`config.mk`:
```
export PLATFORM = asap7
export DESIGN_NAME = kbd_playback_ctrl
export DESIGN_NICKNAME = d
export VERILOG_FILES = /design/src/rtl/kbd_playback_ctrl.sv
export SDC_FILE = /design/constraint.sdc
export NUM_CORES = 1
export LEC_CHECK = 0
export BUFFER_PORTS_ARGS = -buffer_cell BUFx2_ASAP7_75t_R
export CORE_ASPECT_RATIO = 1.25
export CORE_MARGIN = 1
export CORE_UTILIZATION = 59
export CORNER = TC
export DETAILED_ROUTE_END_ITERATION = 7
export GPL_TIMING_DRIVEN = 0
export HOLD_SLACK_MARGIN = 3.0
export PLACE_DENSITY = 0.83
export SYNTH_ARGS = -nofsm -noshare
export SYNTH_HDL_FRONTEND = slang
export SYNTH_SLANG_ARGS = --single-unit
```
`constraint.sdc`:
```
# times in ps, capacitances in fF
create_clock -name clk -period 540 [get_ports clk]
set_input_delay 54 -clock clk [delete_from_list [all_inputs] [get_ports clk]]
set_output_delay 54 -clock clk [all_outputs]
set_load 2 [all_outputs]
```
`src/rtl/kbd_playback_ctrl.sv`:
```
// Keyboard-driven playback controller: decodes ASCII commands, owns the sample
// address counter and issues one flash read per sample tick over req/ack.
module kbd_playback_ctrl #(
  parameter int unsigned ADDR_W     = 23,
  parameter int unsigned START_ADDR = 0,
  parameter int unsigned END_ADDR   = 23'h7FFFF,
  parameter int unsigned STEP_W     = 3
) (
  input  logic              clk,
  input  logic              rst,
  input  logic [7:0]        key,
  input  logic              key_valid,
  input  logic              sample_tick,
  input  logic              read_ack,
  output logic              read_req,
  output logic [ADDR_W-1:0] addr,
  output logic              dir,
  output logic              playing,
  output logic [STEP_W-1:0] step,
  output logic              overrun
);

  typedef enum logic [1:0] {S_PAUSE, S_PLAY, S_FETCH} state_t;
  typedef enum logic [1:0] {PEND_NONE, PEND_PAUSE, PEND_RESTART} pend_t;

  localparam logic [7:0] KEY_E     = 8'h45;
  localparam logic [7:0] KEY_D     = 8'h44;
  localparam logic [7:0] KEY_F     = 8'h46;
  localparam logic [7:0] KEY_B     = 8'h42;
  localparam logic [7:0] KEY_R     = 8'h52;
  localparam logic [7:0] KEY_PLUS  = 8'h2B;
  localparam logic [7:0] KEY_MINUS = 8'h2D;

  localparam logic [ADDR_W-1:0] START_A  = ADDR_W'(START_ADDR);
  localparam logic [ADDR_W-1:0] END_A    = ADDR_W'(END_ADDR);
  localparam logic [ADDR_W:0]   START_X  = (ADDR_W+1)'(START_ADDR);
  localparam logic [ADDR_W:0]   END_X    = (ADDR_W+1)'(END_ADDR);
  localparam logic [ADDR_W:0]   ONE_X    = (ADDR_W+1)'(1);
  localparam logic [STEP_W-1:0] STEP_MAX = '1;
  localparam logic [STEP_W-1:0] STEP_ONE = STEP_W'(1);

  state_t              state_q, state_d;
  pend_t               pend_q, pend_d;
  logic [ADDR_W-1:0]   addr_q, addr_d;
  logic                dir_q, dir_d;
  logic [STEP_W-1:0]   step_q, step_d;
  logic                ovr_q, ovr_d;

  logic                tick_from_play;
  logic                in_fetch;
  logic [ADDR_W:0]     addr_x, step_x, fwd_sum, fwd_x, bwd_x;
  logic [ADDR_W-1:0]   restart_addr, next_addr;

  always_ff @(posedge clk or posedge rst) begin
    if (rst) begin
      state_q <= S_PAUSE;
      pend_q  <= PEND_NONE;
      addr_q  <= START_A;
      dir_q   <= 1'b0;
      step_q  <= STEP_ONE;
      ovr_q   <= 1'b0;
    end else begin
      state_q <= state_d;
      pend_q  <= pend_d;
      addr_q  <= addr_d;
      dir_q   <= dir_d;
      step_q  <= step_d;
      ovr_q   <= ovr_d;
    end
  end

  // Wrap arithmetic in ADDR_W+1 bits so neither direction can overflow/underflow.
  always_comb begin
    addr_x  = {1'b0, addr_q};
    step_x  = (ADDR_W+1)'(step_d);
    fwd_sum = addr_x + step_x;
    fwd_x   = (fwd_sum > END_X) ? (START_X + (fwd_sum - END_X - ONE_X)) : fwd_sum;
    bwd_x   = (addr_x < (START_X + step_x)) ? (END_X + addr_x + ONE_X - START_X - step_x)
                                            : (addr_x - step_x);
    next_addr    = dir_d ? bwd_x[ADDR_W-1:0] : fwd_x[ADDR_W-1:0];
    restart_addr = dir_d ? END_A : START_A;
  end

  always_comb begin
    state_d = state_q;
    pend_d  = pend_q;
    addr_d  = addr_q;
    dir_d   = dir_q;
    step_d  = step_q;
    ovr_d   = ovr_q;

    // A tick out of PLAY enters FETCH; a key in that same cycle is handled as a FETCH key.
    tick_from_play = (state_q == S_PLAY) && sample_tick;
    in_fetch       = (state_q == S_FETCH) || tick_from_play;
    if (tick_from_play) state_d = S_FETCH;

    if (key_valid) begin
      case (key)
        KEY_F:     dir_d = 1'b0;
        KEY_B:     dir_d = 1'b1;
        KEY_PLUS:  if (step_q != STEP_MAX) step_d = step_q + STEP_ONE;
        KEY_MINUS: if (step_q != STEP_ONE) step_d = step_q - STEP_ONE;
        KEY_E:     if (state_q == S_PAUSE) state_d = S_PLAY;
        KEY_D: begin
          if (in_fetch)                pend_d  = PEND_PAUSE;
          else if (state_q == S_PLAY)  state_d = S_PAUSE;
        end
        KEY_R: begin
          ovr_d = 1'b0;
          if (in_fetch) pend_d = PEND_RESTART;
          else          addr_d = restart_addr;
        end
        default: ;
      endcase
    end

    if ((state_q == S_FETCH) && sample_tick) ovr_d = 1'b1;

    if ((state_q == S_FETCH) && read_ack) begin
      addr_d  = (pend_d == PEND_RESTART) ? restart_addr : next_addr;
      state_d = (pend_d == PEND_PAUSE) ? S_PAUSE : S_PLAY;
      pend_d  = PEND_NONE;
    end
  end

  assign read_req = (state_q == S_FETCH);
  assign playing  = (state_q != S_PAUSE);
  assign addr     = addr_q;
  assign dir      = dir_q;
  assign step     = step_q;
  assign overrun  = ovr_q;

endmodule

```
==> results.py, run 1 <==
metrics = {
    "run_status": {
        "run_status": "finished clean",
    },
    "clock_network": {
        "holdBufCountCts": 0,
        "post_cts.repair.setup_buffers": 0,
        "ctsRootBufferMaster": "BUFx2",
        "clk_transition_reported_paths_ps": 31,
        "clock_tree.buffer_depth": 2,
        "post_cts.resized_instances": 0,
        "htreeDepth": 2,
        "cts_tree": "done",
        "cts_inserted_buffers": 5,
        "clkSinkCount": 32,
        "clk-insertion-delay-late_ps": 52,
    },
    "hold_path": {
        "holdCritPathClass": "in2reg",
        "hold_path_depth": 3,
    },
    "synth": {
        "synthDominantAreaCellType": "DFFASRHQNx1",
        "synthArstFlopShare": 1.00,
        "synth_flop_cell": "DFFASRHQNx1",
        "post_synth_inst_count": 338,
        "yosys.cell_count.top_type": "INVx1",
        "synth-warning-count": 1,
        "yosysUniqueCellTypes": 37,
        "share_of_synthesized_area_occupied_by_flip_flops_and_latches": 0.296,
        "syn-cell-area_um2": 41.0,
        "netlist_top_cells_count": "INVx1 (42), AO21x1 (36), DFFASRHQNx1 (32)",
        "synth-seq-cells": 32,
        "synthDominantCellAreaShare": 0.296,
        "ys_top_cells_by_area": "DFFASRHQNx1 (30%), AO21x1 (7.7%), AND3x1 (4.7%), NAND2x1 (4.7%), INVx1 (4.5%)",
        "syn_avg_cell_area_um2": 0.121,
    },
    "sta": {
        "finClkSkew_ps": 4.51,
        "finalHoldViolCount": 0,
        "setup-tns-final_ps": 0,
        "setup_viol": 0,
        "maxSlewHeadroom": 0.122,
        "tightestPinTransition_ps": 281,
        "achievable-frequency_mhz": 2390,
        "setup_repair_after_global_routing_missed_its_margin": "false",
        "fraction_of_the_cycle_the_final_worst_path_needs": 0.773,
        "worst_hold_slack_ps": 22.7,
        "finalWorstPathRequiredPeriod_ps": 418,
        "slew_viol_final": 0,
    },
    "die": {
        "initial_utilization": 0.603,
        "io-pin-count": 43,
        "die-height_um": 11.3,
        "floorplan.die.width_um": 9.45,
        "dieArea_um2": 107,
        "placeableCoreArea_um2": 67.9,
        "fp-row-count": 34,
    },
    "drt": {
        "number_of_drc_markers_after_the_initial_detailed_route_iteration": 51,
        "via_total_after_detailed_routing": 3513,
        "wl_m4_um": 88,
        "routed_via_density": 7.23,
        "detailedRoute.firstPassIterationCount": 4,
        "wire_per_inst_um": 1.84,
        "remaining_drc_errors": 0,
        "m3_length_um": 487,
        "wl_um": 895,
        "ant_nets": 0,
        "routedLengthm2_um": 289,
    },
    "pwr": {
        "max_vdd_drop_mv": 2.13,
        "power_uw": 471,
        "p_leak_uw": 0.0367,
        "pwr_density_cell_mw_per_mm2": 9810,
    },
    "worst_setup_path": {
        "worstPathRequired_ps": 576,
        "timing_worst_setup_path_type": "reg2reg",
        "worst_ep_arrival_time_ps": 454,
        "critPathLaunchType": "flop",
        "end_kind": "flop",
        "cell_count_of_the_worst_reg_to_reg_path": 12,
        "crit_path_max_fanout": 10,
    },
    "finish": {
        "final.fill_count": 421,
        "finalCoreUtilization": 0.707,
        "insertedDiodeCount": 0,
        "layout-drive-gt1-share": 0.304,
        "finish.net_count": 430,
        "flow.area_growth_from_synthesis_pct": 17.1,
    },
    "placement": {
        "hpwl_detailed_um": 678,
        "port_buffers": 41,
        "gpl.final_weighted_congestion": 0.571,
    },
    "global_route": {
        "gr-usage-all-layers": 0.107,
        "grt.overflow.total": 0,
        "grt_start_max_net_pins": 33,
        "first_global_vias": 3229,
        "grt_pass1_wl_mm": 1.47,
    },
    "flow_run": {
        "cap_violations": 0,
    },
}
==> kinds of logic after synthesis <==
group / after synthesis / synth area share
and+or+nand+nor: 130 / 0.301
AOI/OAI and AO/OA: 99 / 0.263
DFF: 32 / 0.296
buffers and inverters: 62 / 0.0864
other: 1 / 0.00107
xor gates and xnor gates: 10 / 0.0395
adders and majority gates: 4 / 0.0128
==> routing by layer <==
metal / vias to the layer above / track usage / share of wire
M6: 0 / 0 / 0
M7: - / 0 / 0
M4: 33 / 0.0313 / 0.098
M1: 1326 / - / -
M5: 0 / 0.0298 / 0.032
M2: 1931 / 0.206 / 0.32
M3: 223 / 0.247 / 0.54
==> through the flow <==
stage	worst slack, ps	cell area, µm²	cells
after floorplan	145	42.3	369
after global placement	99.6	47.3	478
after detailed placement	96.4	47.3	478
after CTS	124	48.0	486
after global routing	113	48.0	486
final	122	48.0	486
==> area by class of cell <==
type                    instances  area, µm²  share of cell area
inverters                      43       1.90              0.0395
flip-flops and latches         32       12.1               0.253
plain buffers                  19       1.65              0.0343
tie cells                      32       1.40              0.0292
clock buffers                   8      0.685              0.0143
multi-input cells             243       25.3               0.526
repair buffers                 41       2.99              0.0623
well taps                      68       1.98              0.0413
==> flip-flops by register name (all words and copies together), names as in the netlist <==
register	cells
addr	23
step	3
pend_q	2
state_q	2
dir	1
overrun	1
==> worst max-delay path, stage by stage (launching register included) <==
cell and delay, ps:
DFFASRHQNx1 75, INVx1 24, OR3x1 31, AO32x1 31
AO21x1 23, BUFx6f 20, MAJx2 31, MAJx2 37
BUFx3 32, NAND2x2 25, OA21x2 26, AND3x1 24
AO221x1 20
==> path summary, 6_finish.rpt <==
kind / from / to / slack [ps]
setup / recovery: step[2] / addr[20] / 122
hold / removal: sample_tick / state_q[1] / 23
setup reg to reg: step[2] / addr[20] / 122
hold reg to reg: addr[1] / addr[1] / 63
max in group asynchronous: rst / step[0] / 362
min in group asynchronous: rst / pend_q[1] / 68
==> placed cells by master (no fill, tap or decap), types with 2 or more instances in the layout <==
| master | count |
|---|---|
| BUFx2 | 61 |
| INVx1 | 42 |
| AO21x1 | 36 |
| DFFASRHQNx1 | 32 |
| TIEHIx1 | 32 |
| AND3x1 | 22 |
| NAND2x1 | 22 |
| AND2x2 | 20 |
| OR3x1 | 14 |
| NOR2x1 | 14 |
| AND4x1 | 13 |
| OA21x2 | 12 |
| AO22x1 | 11 |
| OAI21x1 | 10 |
| AOI21x1 | 9 |
| XNOR2x2 | 7 |
| AO32x1 | 7 |
| OR4x1 | 6 |
| AND5x1 | 5 |
| AO221x1 | 5 |
| OA211x2 | 5 |
| MAJx2 | 4 |
| NOR3x1 | 4 |
| BUFx6f | 3 |
| OR5x1 | 3 |
| BUFx3 | 3 |
| OR2x2 | 3 |
| XOR2x2 | 2 |
| AND3x2 | 2 |
==> report_power, final <==
group,switching [µW],internal [µW],total [µW]
clock network,24.4,19.2,43.5
logic,153,132,284
registers,36.1,107,143
(Power assumes the default switching activity.)
==> run 2, diff against run 1 <==
- clock period: 540 -> 390 ps (I/O delays scaled with it)
==> run 2 against run 1 <==
Against the previous run: the flow now finishes with violations (setup timing); flip-flop and latch count stayed put; die area stayed put; combinational power is 45% higher; sequential power is 40% higher; core utilization is 3.6 points higher; register-to-register slack worse by 130 ps; critical endpoint is now addr[18].
==> results.py, run 2 (synthesis results as in run 1) <==
metrics = {
    "run_status": {
        "run_status": "complete, but fails checks",
        "failed_checks": "setup timing",
    },
    "pwr": {
        "power_frac_seq": 0.295,
        "power.share.switching": 0.447,
        "max_vdd_drop_mv": 3.28,
        "power_uw": 676,
        "p_comb_frac": 0.611,
        "p_int_uw": 374,
        "p_switching_uw": 302,
        "pwr_density_cell_mw_per_mm2": 13400,
        "p_leak_uw": 0.0415,
        "clock_power_share": 0.094,
    },
    "clock_network": {
        "cts_tree": "done",
        "clock_tree.buffer_depth": 2,
        "cts_inserted_buffers": 5,
        "ctsRootBufferMaster": "BUFx2",
        "clk_transition_reported_paths_ps": 32,
        "clk-insertion-delay-late_ps": 52,
        "htreeDepth": 2,
        "clkSinkCount": 32,
        "holdBufCountCts": 0,
    },
    "sta": {
        "finalHoldViolCount": 0,
        "finalWorstPathRequiredPeriod_ps": 397,
        "slew_viol_final": 0,
        "setup_viol": 11,
        "tightestPinTransition_ps": 286,
        "achievable-frequency_mhz": 2520,
        "fraction_of_the_cycle_the_final_worst_path_needs": 1.02,
        "layout_setup_ws_ps": -6.96,
        "maxSlewHeadroom": 0.107,
        "finClkSkew_ps": 5.61,
        "setup_repair_after_global_routing_missed_its_margin": "true",
    },
    "global_route": {
        "grt.overflow.total": 0,
        "gr-usage-all-layers": 0.109,
        "first_global_vias": 3276,
        "grt_pass1_wl_mm": 1.48,
        "grt_start_max_net_pins": 33,
    },
    "die": {
        "io-pin-count": 43,
        "fp-row-count": 34,
        "placeableCoreArea_um2": 67.9,
        "floorplan.die.width_um": 9.45,
        "initial_utilization": 0.603,
        "dieArea_um2": 107,
        "die-height_um": 11.3,
    },
    "finish": {
        "largest_register_ff_count": 23,
        "flow.area_growth_from_synthesis_pct": 23.0,
        "finish.net_count": 443,
        "instances_no_fill": 498,
        "highest_count_cells_in_the_layout_ignoring_fill_and_taps": "BUFx2 (57), INVx1 (41), AO21x1 (34)",
        "layout_commonest_cell": "BUFx2",
        "insertedDiodeCount": 0,
        "layout-drive-gt1-share": 0.344,
    },
    "flow_run": {
        "cap_violations": 0,
    },
    "worst_setup_path": {
        "worst_r2r_startpoint": "step[1]",
        "reg2reg_to": "addr[18]",
        "critPathLaunchType": "flop",
        "worstPathRequired_ps": 426,
        "crit_path_max_fanout": 8,
        "worst_ep_arrival_time_ps": 433,
        "reg2reg_slack_ps": -7,
        "critical_path_buf_inv_count": 2,
        "end_kind": "flop",
        "cp_slowest_stage_delay_ps": 64,
        "slowest_stage": "DFFASRHQNx1",
        "cell_count_of_the_worst_reg_to_reg_path": 12,
        "timing.critical_path.max_delay_family": "simple AND/OR/NAND/NOR gates",
        "path_cells": "BUFx6f, OR2x2, AO211x2, AO21x2, AOI21x1, MAJx2, MAJx2, BUFx6f, AND5x2, OR2x2, AND4x1, OR4x1",
        "timing_worst_setup_path_type": "reg2reg",
    },
    "drt": {
        "detailedRoute.firstPassIterationCount": 4,
        "wl_um": 940,
        "wl_m4_um": 98,
        "wire_per_inst_um": 1.89,
        "m3_length_um": 518,
        "via_total_after_detailed_routing": 3574,
        "remaining_drc_errors": 0,
        "top_layer": "M5",
        "routedLengthm2_um": 298,
        "number_of_drc_markers_after_the_initial_detailed_route_iteration": 55,
        "ant_nets": 0,
        "routed_via_density": 7.18,
    },
    "hold_path": {
        "hp-start": "sample_tick",
        "holdCritPathClass": "in2reg",
        "hold_path_depth": 3,
        "min_delay_worst_endpoint": "state_q[1]",
    },
    "placement": {
        "hpwl_detailed_um": 679,
        "numPlacedInstances": 478,
        "gpl.final_weighted_congestion": 0.569,
        "port_buffers": 41,
    },
}
run 2: cell types whose count changed in the layout (fill, tap and decap cells not counted), moves of 2 or more:
cell     before  now
AO21x2        1    3
BUFx3         3   10
AND2x2       20   18
AND5x2        0    2
BUFx6f        3   11
BUFx2        61   57
AND2x4        0    2
AO21x1       36   34
AND5x1        5    3
NAND2x2       1    3
NAND2x1      22   20
run 2: worst max path at each step:
stage,start,depth (start not counted),end,slack (ps)
final,step[1],12,addr[18],-7
after global placement,key_valid,12,addr[1],-36
after detailed placement,key_valid,12,addr[1],-38
after floorplan,step[1],11,addr[20],0.1
after CTS,step[1],12,addr[10],-7
after global routing,step[0],12,addr[4],-14
run 2: power by group through the flow:
stage	Sequential, µW	Combinational, µW	Clock (µW)
5_1_grt	203	429	66.2
3_3_place_gp	200	385	0
2_1_floorplan	193	316	0
6_report	200	413	63.6
3_5_place_dp	201	390	0
4_1_cts	198	403	63.3
run 2: final cells by class:
type	count	area, µm²
Tie cell	32	1.40
Sequential cell	32	12.1
Buffer	18	1.71
Fill cell	343	17.5
Clock buffer	7	0.714
Multi-Input combinational cell	243	26.0
Timing Repair Buffer	55	4.56
Tap cell	68	1.98
Inverter	43	1.91
run 2: repair_timing:
action / in CTS / in global routing
gates resized for setup: 11 / 10
endpoints found under the setup margin: 16 / 20
setup buffers: 9 / 5
pin swaps: 13 / 12
run 2: worst register-to-register path: stages, from the launching register on:
cell and delay, ps:
DFFASRHQNx1 64, BUFx6f 25, OR2x2 25, AO211x2 24, AO21x2 28, AOI21x1 18, MAJx2 30, MAJx2 32
BUFx6f 24, AND5x2 41, OR2x2 23, AND4x1 31, OR4x1 17
run 2: through the flow:
stage                      util  setup TNS, ps  worst slack, ps  instance area (µm²)  hold WS [ps]
after CTS                 0.729          -31.7            -6.62                 49.5          6.05
after floorplan               -              0            0.132                 42.4          46.9
after detailed placement  0.697           -445            -38.0                 47.3          63.7
after global routing      0.742           -152            -14.1                 50.4          4.22
final                     0.742          -42.7            -6.96                 50.4          6.28
after global placement    0.697           -390            -35.7                 47.3          64.6
run 2: layer usage:
layer,vias up,track usage
M6,0,0
M4,30,0.0337
M3,245,0.254
M2,1948,0.210
M1,1351,-
M7,-,0
M5,0,0.0246
==> run 3, diff against run 2 <==
- BUFFER_PORTS_ARGS: -buffer_cell BUFx2_ASAP7_75t_R -> default
- CORE_UTILIZATION: 59 -> 58
- DONT_BUFFER_PORTS: default -> 1
- PLACE_DENSITY: 0.83 -> 0.79
- clock period: 390 -> 340 ps (I/O delays scaled with it)
==> run 3 against run 2 <==
Against the previous run: the flow still finishes with violations (setup timing); worst hold slack got worse by 1.7 ps; non-clock buffer count decreased by 37; core utilization decreased by 4.9 points; sequential power increased by 13%; combinational power increased by 5.1%; critical endpoint is now addr[4]; power increased by 7.8%; global-route usage decreased by 0.24 points; largest cell class unchanged; first-iteration DRC count increased by 27%; clock power increased by 6.9%.
==> results.py, run 3 (synthesis results as in run 1) <==
metrics = {
    "finish": {
        "layout-drive-gt1-share": 0.288,
        "finish.net_count": 406,
        "finish.instance_area_um2": 47.4,
        "final.fill_count": 414,
        "flow.area_growth_from_synthesis_pct": 15.7,
        "largest_register_ff_count": 23,
        "insertedDiodeCount": 0,
        "highest_count_cells_in_the_layout_ignoring_fill_and_taps": "INVx1 (38), AO21x1 (34), DFFASRHQNx1 (32), TIEHIx1 (32)",
        "layout_commonest_cell": "INVx1",
    },
    "pwr": {
        "power.share.switching": 0.457,
        "p_leak_uw": 0.0372,
        "clock_power_share": 0.093,
        "power_frac_seq": 0.311,
        "pwr_density_cell_mw_per_mm2": 15400,
        "p_comb_frac": 0.595,
        "max_vdd_drop_mv": 3.33,
        "p_int_uw": 396,
        "p_switching_uw": 333,
    },
    "global_route": {
        "grt_util_m3": 0.243,
        "grt_start_max_net_pins": 33,
        "first_global_vias": 3113,
        "gr-usage-all-layers": 0.106,
        "globalRoutem2Util": 0.213,
        "grt_pass1_wl_mm": 1.46,
        "use_m4": 0.0327,
        "top_usage_layer_grt": "M3",
        "grt.overflow.total": 0,
    },
    "drt": {
        "remaining_drc_errors": 0,
        "via_total_after_detailed_routing": 3422,
        "ant_nets": 0,
        "wire_per_inst_um": 2.00,
        "wl_um": 921,
        "routedLengthm2_um": 300,
        "m3_length_um": 488,
        "routed_via_density": 7.42,
        "wl_m4_um": 106,
        "detailedRoute.firstPassIterationCount": 4,
        "number_of_drc_markers_after_the_initial_detailed_route_iteration": 70,
    },
    "placement": {
        "gpl.final_weighted_congestion": 0.572,
        "port_buffers": 0,
        "placed_cell_areas_um2": 44.8,
        "dp_worst_setup_slack_ps": -66.5,
        "hpwl_detailed_um": 660,
    },
    "sta": {
        "maxSlewHeadroom": 0.0820,
        "finalHoldViolCount": 0,
        "layout_setup_ws_ps": -58.8,
        "finClkSkew_ps": 4.83,
        "setup_viol": 21,
        "achievable-frequency_mhz": 2510,
        "tightestPinTransition_ps": 294,
        "slew_viol_final": 0,
        "setup_repair_after_global_routing_missed_its_margin": "true",
        "finalWorstPathRequiredPeriod_ps": 399,
        "fraction_of_the_cycle_the_final_worst_path_needs": 1.17,
    },
    "worst_setup_path": {
        "critPathLaunchType": "flop",
        "worst_r2r_startpoint": "step[2]",
        "timing_worst_setup_path_type": "reg2reg",
        "timing.critical_path.max_delay_family": "compound AO/OA/AOI/OAI gates",
        "cp_slowest_stage_delay_ps": 75,
        "critical_path_depth": 12,
        "endpoint": "addr[4]",
        "cell_count_of_the_worst_reg_to_reg_path": 12,
        "reg2reg_to": "addr[4]",
        "crit_path_max_fanout": 5,
        "worst_ep_arrival_time_ps": 433,
        "reg2reg_slack_ps": -59,
        "slowest_stage": "DFFASRHQNx1",
        "path_cells": "INVx2, OR3x1, AO32x1, AO21x2, MAJx2, MAJx2, BUFx6f, BUFx6f, AO21x1, OA211x2, NOR2x1, AO21x1",
        "end_kind": "flop",
        "worstPathRequired_ps": 375,
        "critical_path_buf_inv_count": 3,
        "crit_start": "step[2]",
    },
    "run_status": {
        "failed_checks": "setup timing",
        "run_status": "complete, but fails checks",
    },
    "clock_network": {
        "htreeDepth": 2,
        "clk_transition_reported_paths_ps": 30,
        "cts_inserted_buffers": 5,
        "clkSinkCount": 32,
        "clk-insertion-delay-late_ps": 52,
        "cts_tree": "done",
        "clock_tree.buffer_depth": 2,
        "ctsRootBufferMaster": "BUFx2",
    },
    "die": {
        "die-height_um": 11.4,
        "floorplan.die.width_um": 9.52,
        "dieArea_um2": 108,
        "fp-row-count": 34,
        "initial_utilization": 0.599,
        "io-pin-count": 43,
        "placeableCoreArea_um2": 68.4,
    },
    "hold_path": {
        "holdCritPathClass": "in2reg",
    },
    "flow_run": {
        "cap_violations": 0,
    },
}
[run 3: metal layers]
layer | part of all wire | vias up
M2 | 0.33 | 1864
M6 | 0 | 0
M5 | 0.027 | 0
M4 | 0.12 | 35
M1 | - | 1276
M7 | 0 | -
M3 | 0.53 | 247
[run 3: area by class of cell]
type | count | area [µm²] | share of cell area
multi-input combinational | 243 | 25.9 | 0.546
tie | 32 | 1.40 | 0.0295
inverter | 43 | 2.00 | 0.0421
buffer | 18 | 1.71 | 0.0360
timing repair buffer | 18 | 1.66 | 0.0350
clock buffer | 7 | 0.642 | 0.0135
tap | 68 | 1.98 | 0.0418
sequential | 32 | 12.1 | 0.256
[run 3: timing repair]
action | in CTS | in global routing
cloned | 1 | 0
hold buffers | 5 | 1
resized for setup | 7 | 5
endpoints found under the setup margin | 21 | 23
pin swaps | 19 | 15
endpoints found under the hold margin | 4 | 1
setup buffers | 7 | 4
[run 3: worst min-delay path, cell delays in order]
cell and delay [ps]:
BUFx2 15, NAND2x1 8, AND2x2 18
[run 3: power by group through the flow]
stage	clock network, µW	logic, µW	registers (µW)
after detailed placement	0	407	230
after global placement	0	404	230
after global routing	71.7	453	231
after CTS	68.8	427	227
final	68.0	434	227
after floorplan	0	368	222
[run 3: worst min path at each step]
stage / start / endpoint / slack (ps) / depth (start not counted)
floorplan: sample_tick / state_q[1] / 42 / 2
global placement: sample_tick / state_q[1] / 44 / 2
detailed placement: sample_tick / state_q[1] / 44 / 2
CTS: read_ack / pend_q[1] / 4 / 3
global route: read_ack / pend_q[1] / 3 / 3
finish: read_ack / pend_q[1] / 5 / 3
[run 3: through the flow]
step,total power (µW),instances,setup TNS (ps),utilization,hold slack [ps]
detailed placement,637,437,-1145,0.656,44.5
global placement,634,437,-1079,0.656,44.1
CTS,722,456,-922,0.686,3.83
floorplan,589,369,-685,-,41.9
global route,755,461,-1140,0.693,3.20
finish,729,461,-985,0.693,4.59
